==> config.mk <==
export PLATFORM = asap7
export DESIGN_NAME = pulse_encoder
export DESIGN_NICKNAME = d
export VERILOG_FILES = /design/src/rtl/pulse_encoder.sv
export SDC_FILE = /design/constraint.sdc
export NUM_CORES = 1
export LEC_CHECK = 0
export BUFFER_PORTS_ARGS = -buffer_cell BUFx2_ASAP7_75t_R
export CAP_MARGIN = 10
export CORE_ASPECT_RATIO = 0.6
export CORE_MARGIN = 1.5
export CORE_UTILIZATION = 51
export CORNER = WC
export DETAILED_ROUTE_END_ITERATION = 6
export PLACE_DENSITY = 0.71
export SLEW_MARGIN = 10
export SYNTH_ARGS = -nofsm -noshare
export SYNTH_HDL_FRONTEND = slang
export SYNTH_SLANG_ARGS = --single-unit
==> constraint.sdc <==
# times in ps, capacitances in fF
create_clock -name i_clk -period 510 [get_ports i_clk]
set_input_delay 102 -clock i_clk [delete_from_list [all_inputs] [get_ports i_clk]]
set_output_delay 102 -clock i_clk [all_outputs]
set_load 10 [all_outputs]
==> src/rtl/pulse_encoder.sv <==
// pulse_encoder: serialises words MSB first as fixed-period return-to-zero pulses
// (short high = 0, long high = 1), ending each frame with a low latch interval.
module pulse_encoder #(
    parameter int DATA_WIDTH  = 8,
    parameter int CLK_DIV     = 5,
    parameter int BIT_TICKS   = 5,
    parameter int T0H_TICKS   = 2,
    parameter int T1H_TICKS   = 3,
    parameter int RESET_TICKS = 10
) (
    input  logic                  i_clk,
    input  logic                  i_reset,
    input  logic [DATA_WIDTH-1:0] i_data,
    input  logic                  i_valid,
    input  logic                  i_last,
    output logic                  o_ready,
    output logic                  o_line,
    output logic                  o_busy,
    output logic                  o_underrun
);
    localparam int MAXT = BIT_TICKS > RESET_TICKS ? BIT_TICKS : RESET_TICKS;
    localparam int TW   = $clog2(MAXT + 1);
    localparam int BW   = DATA_WIDTH > 1 ? $clog2(DATA_WIDTH) : 1;
    localparam int DW   = CLK_DIV > 1 ? $clog2(CLK_DIV) : 1;

    typedef enum logic [1:0] {IDLE, HIGH, LOW, LATCH} state_t;

    state_t                state_q, state_d;
    logic [DW-1:0]         div_q, div_d;
    logic [TW-1:0]         tick_q, tick_d;
    logic [BW-1:0]         bit_q, bit_d;
    logic [DATA_WIDTH-1:0] shift_q, shift_d, hold_q, hold_d;
    logic                  last_q, last_d, hlast_q, hlast_d, hvalid_q, hvalid_d;
    logic                  line_q, line_d, under_q, under_d;
    logic                  tick, period_end, last_bit, load, accept;
    logic [TW-1:0]         thigh;

    assign tick       = div_q == DW'(CLK_DIV - 1);
    assign thigh      = shift_q[DATA_WIDTH-1] ? TW'(T1H_TICKS) : TW'(T0H_TICKS);
    assign period_end = (state_q == LOW) && tick && (tick_q == TW'(BIT_TICKS - 1));
    assign last_bit   = bit_q == '0;
    assign accept     = i_valid && !hvalid_q;
    // A held word starts a frame from IDLE or continues one gaplessly at the end of a non-final word.
    assign load       = hvalid_q && ((state_q == IDLE) || (period_end && last_bit && !last_q));

    always_ff @(posedge i_clk or posedge i_reset) begin
        if (i_reset) begin
            state_q  <= IDLE;
            div_q    <= '0;
            tick_q   <= '0;
            bit_q    <= '0;
            shift_q  <= '0;
            last_q   <= 1'b0;
            hold_q   <= '0;
            hlast_q  <= 1'b0;
            hvalid_q <= 1'b0;
            line_q   <= 1'b0;
            under_q  <= 1'b0;
        end else begin
            state_q  <= state_d;
            div_q    <= div_d;
            tick_q   <= tick_d;
            bit_q    <= bit_d;
            shift_q  <= shift_d;
            last_q   <= last_d;
            hold_q   <= hold_d;
            hlast_q  <= hlast_d;
            hvalid_q <= hvalid_d;
            line_q   <= line_d;
            under_q  <= under_d;
        end
    end

    always_comb begin
        state_d  = state_q;
        div_d    = tick ? '0 : div_q + 1'b1;
        tick_d   = tick_q;
        bit_d    = bit_q;
        shift_d  = shift_q;
        last_d   = last_q;
        under_d  = 1'b0;
        hvalid_d = accept | (hvalid_q & ~load);
        hold_d   = accept ? i_data : hold_q;
        hlast_d  = accept ? i_last : hlast_q;
        case (state_q)
            IDLE: div_d = '0;
            HIGH: if (tick) begin
                tick_d = tick_q + 1'b1;
                if (tick_q == thigh - 1'b1) state_d = LOW;
            end
            LOW: if (period_end) begin
                tick_d = '0;
                if (!last_bit) begin
                    state_d = HIGH;
                    shift_d = shift_q << 1;
                    bit_d   = bit_q - 1'b1;
                end else begin
                    state_d = LATCH;
                    under_d = !last_q;
                end
            end else if (tick) tick_d = tick_q + 1'b1;
            LATCH: if (tick) begin
                tick_d  = (tick_q == TW'(RESET_TICKS - 1)) ? '0 : tick_q + 1'b1;
                state_d = (tick_q == TW'(RESET_TICKS - 1)) ? IDLE : LATCH;
            end
            default: state_d = IDLE;
        endcase
        if (load) begin
            state_d = HIGH;
            shift_d = hold_q;
            last_d  = hlast_q;
            bit_d   = BW'(DATA_WIDTH - 1);
            tick_d  = '0;
            under_d = 1'b0;
        end
    end

    always_comb begin
        line_d     = state_q == HIGH;
        o_line     = line_q;
        o_ready    = !hvalid_q;
        o_busy     = state_q != IDLE;
        o_underrun = under_q;
    end
endmodule
-- After elaboration in Yosys (flattened, before gate mapping)
Index checks and enable logic that the tools add are counted.
- output and inout bits: 4
- input port bits: 12
- logic and storage cells: 77
- register bits after elaboration: 33
- mux-type cells: 29
- eq/ne operators: 12
- reduce and logical (&&, ||, !) cells: 18
- bitwise operators: 3
- $add $sub $neg: 4
- operators by type and width (kind ; number):
    two-way mux 8 bit ; 4
    two-way mux 4 bit ; 5
    two-way mux 3 bit ; 6
    two-way mux 2 bit ; 7
    case mux 4 bit (3 select lines) ; 1
    logical AND 1 bit ; 6
    != test 3 x 1 -> 1 bit (second input constant) ; 2
    != test 3 bit (second input constant) ; 2
    case mux 2 bit (3 select lines) ; 1
    nonzero test 2 bit ; 3
    two-way mux 1 bit ; 5
    AND reduction 5 bit ; 1
    adder 4 x 1 -> 4 bit (second input constant) ; 1
    == test 2 bit (second input constant) ; 2
    == test 4 x 3 -> 1 bit (second input constant) ; 1
    == test 4 bit ; 1
    == test 4 bit (second input constant) ; 1
    nonzero test 4 bit ; 1
    adder 3 x 1 -> 3 bit (second input constant) ; 1
    == test 3 bit (second input constant) ; 1
    logical NOT 3 bit ; 1
    AND reduction 3 bit ; 1
    subtractor 2 x 1 -> 3 bit (second input constant) ; 1
    subtractor 3 x 1 -> 3 bit (second input constant) ; 1
    other kinds (9) ; 10

-- Logic depth before layout (Yosys ltp)
Gate-level depths: netlist of the first run.
- depth in word-level cells: 10
- mapped depth: 7
- gate-level depth less buffers: 6

-- Worst setup path after synthesis of the first run
OpenSTA, ideal clock, no wires.
- path type: reg2reg
- start: reg hvalid_q
- end: reg shift_q[5]
- data required time: 475.6 ps
- slack: 59.4 ps
- period minus slack after synthesis: 450.6 ps
- stages on the path, launching flop included: 7
- setup time: 34.4 ps
- data arrival time: 416.2 ps
- cell sequence: DFFASRHQNx1 -> INVx1 -> AND5x1 -> AOI21x1 -> BUFx6f -> NOR2x2 -> AO31x2
- cells in the longest elaborated chain, start to end: 3
- RTL lines (item ; line ; source):
    from (decl) ; 33 ; logic last_q, last_d, hlast_q, hlast_d, hvalid_q, hvalid_d;
    from (signal assigned) ; 68 ; hvalid_q <= hvalid_d;
    logical AND 1 bit (*) ; 44 ; assign load = hvalid_q && ((state_q == IDLE) || (period_end && last_bit && !last_q));
    != test 2 x 1 -> 1 bit (no source line) or nonzero test 2 bit (tied branches) ; - ;
    AND reduction 3 bit (no source line) ; - ;
    to (signal assigned) ; 64 ; shift_q <= shift_d;
    to (decl) ; 32 ; logic [DATA_WIDTH-1:0] shift_q, shift_d, hold_q, hold_d;
Every way passes the cells marked *; elsewhere a longest branch is shown, timed or not.
A chain may end at the register's enable or synchronous reset.

-- Final worst setup path of the first run
- start: reg state_q[0]
- end: out o_busy
- cells in the longest elaborated chain, start to end: 1
- RTL lines (item ; line ; source):
    from (decl) ; 28 ; state_t state_q, state_d;
    from (signal assigned) ; 60 ; state_q <= state_d;
    nonzero test 2 bit ; 122 ; o_busy = state_q != IDLE;
    to (decl) ; 18 ; output logic o_busy,
Every way passes these cells.

==> summary.md, run 1 <==
| Metric | Value |
|---|---|
| Max IR drop VDD | 3.75 mV |
| Cells after Synth | 180 |
| WP data arrival | 353 ps |
| Die Ht | 8.62 um |
| Worst-Margin Slew | 237 ps |
| Post-cts resize count | 0 |
| Most frequent cells in the layout | DFFASRHQNx1 (33), TIEHIx1 (33), BUFx2 (24) |
| Post-route ant nets | 0 |
| Clock latency on the worst-skew pair | 76 ps |
| CTS tree | done |
| Yosys cell types | 34 |
| CP peak stage delay | 136 ps |
| Ports | 16 |
| Cell Chain, Critical Path | AND2x2 > INVx2 > BUFx2 |
| Reg power frac | 0.415 |
| DR iter-0 viols | 66 |
| CTS Hold Bufs | 0 |
| Area share of the largest cell type after synthesis | 0.467 |
| Finish-stage setup viols | 0 |
| Critical path class | reg -> out |
| Hold Fails Final Rpt | 0 |
| Post-route setup TNS | 0 ps |
| Post-route clock period utilization | 0.892 |
| Fin Clk Skew | 7.74 ps |
| Adder-Cell Fraction of Synth Area | 0 |
| Top post-synthesis cells by area | DFFASRHQNx1 (47%), OA21x2 (5.0%), NAND2x1 (4.9%) |
| Worst EP required | 408 ps |
| Max stage delay cell, worst path | DFFASRHQNx1 |
| Via/cell ratio | 6.88 |
| Fill cells | 264 |
| Slew Limit Fails | 0 |
| Clock buffer depth | 2 |
| Hold crit path type | in -> reg |
| Switching portion of total power | 0.368 |
| Global-route wire length before repair | 782 um |
| Detail Placement HPWL | 359 um |
| Post-CTS Setup Bufs | 0 |
| Achievable Freq | 2.20 GHz |
| Leakage power | 281 nW |
| Setup crit end kind | primary output |
| WL/cell | 1.76 um |
| Status | complete, no violations |
| Max-Cap Viols | 0 |
| Die X | 12.4 um |
| Core area | 50.4 sq um |
| Sink Count | 33 |
| Clock-pin slew on the worst setup and hold paths | 47 ps |
| Internal | 0.187 mW |
| Comb power frac | 0.446 |
| Post-Layout Cell Count | 268 |
| Site Rows | 20 |
| Total CTS buffers | 5 |
| Largest family of logic cells by synthesized area | simple AND/OR/NAND/NOR gates |
| Placer Congestion | 0.620 |
| Nets | 239 |
| Xor-xnor portion of the synthesized cell area | 0.0299 |
| Max FO, Critical Path | 8 |
| Placed Cells | 260 |
| Number of global-route vias before repair | 1,625 |
| Cell Area, Synth | 26.8 sq um |
| Avg Synthesized Cell Area | 0.149 sq um |
| Area Overhead vs Synth | 14.1% |
| Proportion of layout cells with a drive suffix above 1 | 0.338 |
| Max_slew headroom | 0.261 |
| Diode count | 0 |
| Sequential element share of the synthesized area | 0.467 |
| Largest net degree at the start of global routing | 34 |
| Clock power frac | 0.139 |
| Kind of start point of the critical path | register |
| Yosys reg bits | 33 |
| Yosys top cell by area | DFFASRHQNx1 |
| Via count | 1,843 |
| Port buffer count | 15 |
| Compound-Gate Fraction of Synth Area | 0.184 |
| Post-Route WL | 472 um |
| Initial Util | 0.531 |
| Clk root buf | BUFx2 |
| RSZ-0062 raised after global routing | no |
| Die ar. | 106 sq um |
| Switching power | 0.109 mW |
| Post-route minimum period | 455 ps |
| Yosys warns | 1 |
| TritonRoute pass-1 iters | 5 |
| PwrDens | 9680 nW/um^2 |
| Overall Global Routing Usage | 0.0567 |
| Simple-gate portion of the synthesized area | 0.245 |
| Htree depth | 2 |
| Overflow after GRT | 0 |
| DRC errors left | 0 |
-- logic make-up (layout without fill, tap and decap cells) --
family	count (synthesis)	count (layout)
AO/OA/AOI/OAI	43	43
AND/OR/NAND/NOR	66	66
XOR/XNOR	5	5
other	1	33
buffers and inverters	32	48
flip-flops	33	33
-- registers in the layout, indices dropped and copies added (netlist names) --
signal and flops:
o_line 1, tick_q 4, bit_q 3, last_q 1, state_q 2, div_q 3
hvalid_q 1, shift_q 8, o_underrun 1, hlast_q 1, hold_q 8
-- layout make-up --
| class | count | area [sq um] | area share |
|---|---|---|---|
| sequential | 33 | 12.5 | 0.409 |
| multi-input combinational | 114 | 12.3 | 0.402 |
| tie | 33 | 1.44 | 0.0472 |
| timing repair buffer | 18 | 1.31 | 0.0429 |
| tap | 40 | 1.17 | 0.0381 |
| inverter | 22 | 1.01 | 0.0329 |
| clock buffer | 8 | 0.846 | 0.0277 |
-- routing by layer --
layer,global-route usage,up-vias,wire [um]
M7,0,-,0
M6,0,0,0
M1,-,675,-
M3,0.0988,167,214
M5,0.0143,0,8
M4,0.0235,14,70
M2,0.143,987,178
-- cells in the mapped netlist --
master       instances
AND4x2               2
INVx2                2
NOR3x1               1
INVx1               20
AND3x1               9
OA211x2              6
XOR2x2               4
AO21x1               8
OR5x1                2
NAND2x1             15
BUFx6f               2
OAI21x1              4
NAND3x1              1
OR3x1                4
DFFASRHQNx1         33
AOI21x1              3
TIEHIx1              1
AO221x1              5
AND5x2               1
OR2x2                4
OR4x1                1
BUFx3                6
AO21x2               1
AND5x1               4
BUFx2                2
NOR2x2               2
NOR2x1               8
AND2x4               1
AO31x2               1
AND4x1               1
XNOR2x2              1
AND2x2              10
OA21x2              13
AO221x2              2
-- metrics by stage --
step / hold slack [ps] / power (mW) / instance area, sq um / util / worst slack [ps]
2_1_floorplan: 79.7 / 0.247 / 28.2 / - / 59.4
3_3_place_gp: 85.0 / 0.253 / 29.7 / 0.589 / 101
3_5_place_dp: 83.4 / 0.255 / 29.7 / 0.589 / 92.9
4_1_cts: 49.2 / 0.296 / 30.6 / 0.606 / 53.7
5_1_grt: 43.7 / 0.306 / 30.6 / 0.606 / 40.6
6_report: 51.9 / 0.296 / 30.6 / 0.606 / 55.0
-- path summary, 6_finish.rpt --
kind | startpoint | end | slack [ps] | cells past startpoint
hold / removal | i_last | hlast_q | 52 | 2
hold reg to reg | last_q | last_q | 82 | 1
max in group asynchronous | i_reset | div_q[0] | 380 | 2
setup / recovery | state_q[0] | o_busy | 55 | 3
min in group asynchronous | i_reset | hold_q[4] | 71 | 2
setup reg to reg | state_q[1] | shift_q[5] | 81 | 6
-- worst max-delay path, delay by kind of cell (launching register included) --
family	cells	cell delay, ps
buffers and inverters	2	81
flip-flops	1	136
AND/OR/NAND/NOR	1	59
-- power groups by stage --
stage / Clock (mW) / Combinational (mW) / Sequential (mW)
3_3_place_gp: 0 / 0.129 / 0.124
2_1_floorplan: 0 / 0.129 / 0.118
3_5_place_dp: 0 / 0.131 / 0.124
4_1_cts: 0.0421 / 0.131 / 0.122
6_report: 0.0413 / 0.132 / 0.123
5_1_grt: 0.0441 / 0.138 / 0.124
Power figures use the tool's default switching activity.
==> run 2, diff against run 1 <==
--- a/config.mk
+++ b/config.mk
@@ -5,6 +5,7 @@
 export SDC_FILE = /design/constraint.sdc
 export NUM_CORES = 1
 export LEC_CHECK = 0
+export ABC_AREA = 1
 export BUFFER_PORTS_ARGS = -buffer_cell BUFx2_ASAP7_75t_R
 export CAP_MARGIN = 10
 export CORE_ASPECT_RATIO = 0.6
@@ -12,6 +13,7 @@
 export CORE_UTILIZATION = 51
 export CORNER = WC
 export DETAILED_ROUTE_END_ITERATION = 6
+export GPL_TIMING_DRIVEN = 0
 export PLACE_DENSITY = 0.71
 export SLEW_MARGIN = 10
 export SYNTH_ARGS = -nofsm -noshare
==> constraint.sdc (replaced) <==
# times in ps, capacitances in fF
create_clock -name i_clk -period 570 [get_ports i_clk]
set_input_delay 114 -clock i_clk [delete_from_list [all_inputs] [get_ports i_clk]]
set_output_delay 114 -clock i_clk [all_outputs]
set_load 10 [all_outputs]
==> summary.md, run 2 <==
| Metric | Value |
|---|---|
| Status | complete, no violations |
| Fin Clk Skew | 7.55 ps |
| Initial Util | 0.524 |
| Worst EP required | 613 ps |
| Delay-heaviest family, CP | simple AND/OR/NAND/NOR gates |
| Die Ht | 8.81 um |
| Max FO, Critical Path | 10 |
| Total CTS buffers | 5 |
| Post-route setup TNS | 0 ps |
| Cell Area, Synth | 28.7 sq um |
| WL M3 | 192 um |
| Sequential element share of the synthesized area | 0.436 |
| Proportion of layout cells with a drive suffix above 1 | 0.269 |
| Via/cell ratio | 6.36 |
| Nets | 264 |
| Overall Global Routing Usage | 0.0566 |
| M2 WL | 220 um |
| Post-route ant nets | 0 |
| Yosys cell types | 30 |
| Die X | 12.7 um |
| Htree depth | 2 |
| CP peak stage delay | 149 ps |
| Hold crit path type | in -> async |
| Number of global-route vias before repair | 1,711 |
| Port buffer count | 14 |
| DR iter-0 viols | 42 |
| Clock buffer depth | 2 |
| Most common cell in the synthesized netlist | DFFASRHQNx1 |
| Kind of start point of the critical path | register |
| Largest net degree at the start of global routing | 19 |
| Post-synth top cells | DFFASRHQNx1 (33), INVx1 (27), AO21x1 (19) |
| CTS tree | done |
| Max_slew headroom | 0.599 |
| Slew Limit Fails | 0 |
| Cell Chain, Critical Path | INVx3 > NOR2x2 > NAND3x2 > OAI21x1 > NAND2x2 > NAND2x1 > OAI22x1 |
| Max-Cap Viols | 0 |
| WP data arrival | 522 ps |
| Top post-synthesis cells by area | DFFASRHQNx1 (44%), AO21x1 (5.8%), AOI21x1 (5.3%) |
| Achievable Freq | 2.08 GHz |
| Area Overhead vs Synth | 16.0% |
| Site Rows | 21 |
| Post-Route WL | 480 um |
| Clk root buf | BUFx2 |
| Diode count | 0 |
| WL/cell | 1.63 um |
| Yosys warns | 1 |
| Max stage delay cell, worst path | DFFASRHQNx1 |
| Critical path class | reg -> reg |
| CTS Hold Bufs | 0 |
| Detail Placement HPWL | 371 um |
| Placer Congestion | 0.519 |
| Die ar. | 112 sq um |
| Via count | 1,875 |
| Routed wl M4 | 55 um |
| DRC errors left | 0 |
| Main flop type after synthesis | DFFASRHQNx1 |
| Setup crit end kind | register |
| PwrDens | 8450 nW/um^2 |
| Largest registers | hold_q: 8 flops, shift_q: 8 flops, tick_q: 4 flops |
| Buf/Inv on CP | 1 |
| Worst-Margin Slew | 128 ps |
| Max IR drop VDD | 3.93 mV |
| Clock latency on the worst-skew pair | 78 ps |
| Fill cells | 314 |
| TritonRoute pass-1 iters | 2 |
| Core area | 54.8 sq um |
| Hold Fails Final Rpt | 0 |
| Leakage power | 317 nW |
| Post-CTS Setup Bufs | 0 |
| Clock-pin slew on the worst setup and hold paths | 51 ps |
| Ports | 16 |
| Global-route wire length before repair | 815 um |
| RSZ-0062 raised after global routing | no |
| Post-route minimum period | 480 ps |
| Overflow after GRT | 0 |
| Post-cts resize count | 0 |
| Post-route clock period utilization | 0.842 |
| Area share of the largest cell type after synthesis | 0.436 |
| Most frequent cells in the layout | DFFASRHQNx1 (33), TIEHIx1 (33), INVx1 (26) |
| Yosys top cell by area | DFFASRHQNx1 |
| Avg Synthesized Cell Area | 0.145 sq um |
| Post-synth ARST share | 1.00 |
| Finish-stage setup viols | 0 |
| Cells after Synth | 198 |
| Final core utilization | 0.608 |
| Sink Count | 33 |
| Yosys reg bits | 33 |
## run 2: cell count changes in the layout (fill, tap and decap cells not counted), moves of 5 or more
cell | before | now
OA211x2 | 6 | 0
AO21x1 | 8 | 19
OA21x2 | 13 | 5
OAI21x1 | 4 | 12
AOI21x1 | 3 | 13
NAND3x1 | 1 | 6
AO221x1 | 5 | 0
NAND2x2 | 0 | 5
INVx1 | 19 | 26
## run 2: final timing paths
path	from	endpoint	slack, ps	cells after the start
max in group asynchronous	i_reset	shift_q[7]	409	3
setup / recovery	state_q[0]	tick_q[3]	90	7
hold reg to reg	hlast_q	last_q	82	1
min in group i_clk	i_last	hlast_q	57	2
setup reg to reg	state_q[0]	tick_q[3]	90	7
hold / removal	i_reset	o_line	50	2
## run 2: cell type report
type | instances | area (sq um) | share of cell area
tie | 33 | 1.44 | 0.0433
buffer | 6 | 0.744 | 0.0223
clock buffer | 6 | 0.539 | 0.0162
tap | 42 | 1.22 | 0.0368
multi-input combinational | 125 | 13.8 | 0.415
sequential | 33 | 12.5 | 0.376
clock inverter | 2 | 0.160 | 0.00482
inverter | 33 | 1.60 | 0.0482
timing repair buffer | 15 | 1.25 | 0.0377
## run 2: layer usage
metal | global-route usage | vias to the layer above | share of wire
M1 | - | 712 | -
M2 | 0.159 | 1048 | 0.46
M3 | 0.0859 | 102 | 0.40
M4 | 0.0179 | 13 | 0.11
M5 | 0.0180 | 0 | 0.025
M6 | 0 | 0 | 0
M7 | 0 | - | 0
## run 2: worst reg2reg max path: cells and delay by family, from the launching register on
family / cells / stage delay [ps]
AOI/OAI and AO/OA: 2 / 75
buffers and inverters: 1 / 38
DFF: 1 / 149
and+or+nand+nor: 4 / 184
## run 2: stage by stage
stage	hold slack (ps)	instances	area [sq um]	setup slack, ps	power (mW)
after CTS	49.2	295	33.3	89.6	0.282
after global placement	84.2	286	32.4	104	0.250
after global routing	47.3	295	33.3	72.9	0.294
after floorplan	80.5	230	30.1	136	0.235
after detailed placement	84.6	287	32.6	100	0.251
final	49.6	295	33.3	90.3	0.281
## run 2: cells by family (layout without fill, tap and decap cells)
family / count (synthesis) / after routing / synth area share
AOI/OAI and AO/OA: 53 / 53 / 0.196
xor gates and xnor gates: 3 / 3 / 0.0168
buffers and inverters: 39 / 62 / 0.0813
DFF: 33 / 33 / 0.436
other: 1 / 33 / 0.00152
and+or+nand+nor: 69 / 69 / 0.269
## run 2: where the power goes
group / internal (mW) / total (mW) / switching, mW
sequential: 0.0850 / 0.104 / 0.0188
clock: 0.0129 / 0.0318 / 0.0189
combinational: 0.0649 / 0.146 / 0.0806
==> run 3, diff against run 2 <==
--- a/config.mk
+++ b/config.mk
@@ -5,7 +5,7 @@
 export SDC_FILE = /design/constraint.sdc
 export NUM_CORES = 1
 export LEC_CHECK = 0
-export ABC_AREA = 1
+export ABC_AREA = 0
 export BUFFER_PORTS_ARGS = -buffer_cell BUFx2_ASAP7_75t_R
 export CAP_MARGIN = 10
 export CORE_ASPECT_RATIO = 0.6
@@ -14,7 +14,7 @@
 export CORNER = WC
 export DETAILED_ROUTE_END_ITERATION = 6
 export GPL_TIMING_DRIVEN = 0
-export PLACE_DENSITY = 0.71
+export PLACE_DENSITY = 0.74
 export SLEW_MARGIN = 10
 export SYNTH_ARGS = -nofsm -noshare
 export SYNTH_HDL_FRONTEND = slang
==> constraint.sdc (replaced) <==
# times in ps, capacitances in fF
create_clock -name i_clk -period 400 [get_ports i_clk]
set_input_delay 80 -clock i_clk [delete_from_list [all_inputs] [get_ports i_clk]]
set_output_delay 80 -clock i_clk [all_outputs]
set_load 10 [all_outputs]
==> summary.md, run 3 (same netlist as run 1, synthesis figures left out) <==
| Metric | Value |
|---|---|
| Status | complete, no violations |
| Post-route minimum period | 394 ps |
| RSZ-0062 raised after global routing | yes |
| WL M3 | 225 um |
| CTS Hold Bufs | 0 |
| Post-route ant nets | 0 |
| Worst r2r src | state_q[1] |
| DR iter-0 viols | 43 |
| Fin Clk Skew | 7.33 ps |
| Routed wl M4 | 62 um |
| Clk root buf | BUFx2 |
| Number of global-route vias before repair | 1,659 |
| Final core utilization | 0.664 |
| Kind of start point of the critical path | register |
| Critical Path Source | state_q[1] |
| Die X | 12.4 um |
| Htree depth | 2 |
| Clock latency on the worst-skew pair | 77 ps |
| Total CTS buffers | 5 |
| WL/cell | 1.76 um |
| Achievable Freq | 2.54 GHz |
| Initial Util | 0.531 |
| TritonRoute pass-1 iters | 4 |
| Placer Congestion | 0.514 |
| Critical path class | reg -> reg |
| Dpl ws | -41.3 ps |
| Max FO, Critical Path | 4 |
| Placed Cells | 268 |
| M2 WL | 224 um |
| Clock-pin slew on the worst setup and hold paths | 48 ps |
| WP data arrival | 475 ps |
| Post-Route WL | 524 um |
| Port buffer count | 15 |
| Core area | 50.4 sq um |
| Setup crit end kind | register |
| Post-route setup TNS | 0 ps |
| Worst-Margin Slew | 160 ps |
| PwrDens | 12,400 nW/um^2 |
| Hold Fails Final Rpt | 0 |
| Area Overhead vs Synth | 25.0% |
| Fin Hold WS | 16.3 ps |
| Leakage power | 354 nW |
| CTS tree | done |
| Post-route clock period utilization | 0.986 |
| Nets | 268 |
| Sink Count | 33 |
| Slew Limit Fails | 0 |
| Die ar. | 106 sq um |
| DRC errors left | 0 |
| Post-Layout Cell Count | 297 |
| Hold crit path type | in -> async |
| Max_slew headroom | 0.499 |
| Site Rows | 20 |
| Overall Global Routing Usage | 0.0595 |
| Via/cell ratio | 6.62 |
| Via count | 1,965 |
| Largest registers | hold_q: 8 flops, shift_q: 8 flops, tick_q: 4 flops |
| Die Ht | 8.62 um |
| Global-route wire length before repair | 809 um |
| Clock buffer depth | 2 |
| Max IR drop VDD | 4.95 mV |
| RR Endpoint | tick_q[3] |
| Finish-stage setup viols | 0 |
| Overflow after GRT | 0 |
| Diode count | 0 |
| Reg2Reg Depth | 6 |
| Largest net degree at the start of global routing | 20 |
| Max-Cap Viols | 0 |
| Most frequent cells in the layout | BUFx2 (36), DFFASRHQNx1 (33), TIEHIx1 (33) |
| Commonest non-fill, non-tap cell in the layout | BUFx2 |
| Setup slack after layout | 5.58 ps |
| Proportion of layout cells with a drive suffix above 1 | 0.420 |
| Worst EP required | 481 ps |
| Reg2reg setup slack | 6 ps |
| Detail Placement HPWL | 371 um |
| Ports | 16 |
## run 3: report_power, final
group          switching [mW]  total [mW]  internal, mW
clock                  0.0253      0.0566        0.0312
sequential             0.0215       0.143         0.122
combinational           0.102       0.216         0.114
## run 3: area by class of cell
class,instances,area [sq um]
Buffer,10,0.962
Clock buffer,8,0.919
Fill cell,271,17.0
Tie cell,33,1.44
Timing Repair Buffer,37,3.08
Inverter,22,1.06
Sequential cell,33,12.5
Tap cell,40,1.17
Multi-Input combinational cell,114,12.3
## run 3: per-layer routing
metal | share of wire | up-vias | GRT usage
M1 | - | 733 | -
M2 | 0.43 | 1083 | 0.163
M3 | 0.43 | 135 | 0.0928
M4 | 0.12 | 14 | 0.0235
M5 | 0.023 | 0 | 0.0170
M6 | 0 | 0 | 0
M7 | 0 | - | 0
## run 3: what timing repair did
action	CTS	global route
setup endpoints to repair	17	10
gates resized for setup	3	8
setup buffers	14	6
cloned	0	1
pin swaps	2	4
## run 3: how the worst max path moves through the flow
stage | slack (ps) | end | cells past startpoint
floorplan | -50 | shift_q[5] | 6
global placement | -43 | shift_q[5] | 6
detailed placement | -41 | shift_q[7] | 6
CTS | -4 | o_busy | 3
global route | -4 | shift_q[1] | 6
finish | 6 | tick_q[3] | 6
## run 3: critical path: stages, from the launching register on
cell and delay [ps]:
DFFASRHQNx1 128, BUFx3 46, OR2x2 35, OR5x1 73
AO21x1 40, OA211x2 48, BUFx3 28
## run 3: stage by stage
stage	total power [mW]	cell area, sq um
floorplan	0.314	28.2
global placement	0.335	30.5
detailed placement	0.338	30.7
CTS	0.405	32.7
global route	0.430	33.5
finish	0.416	33.5
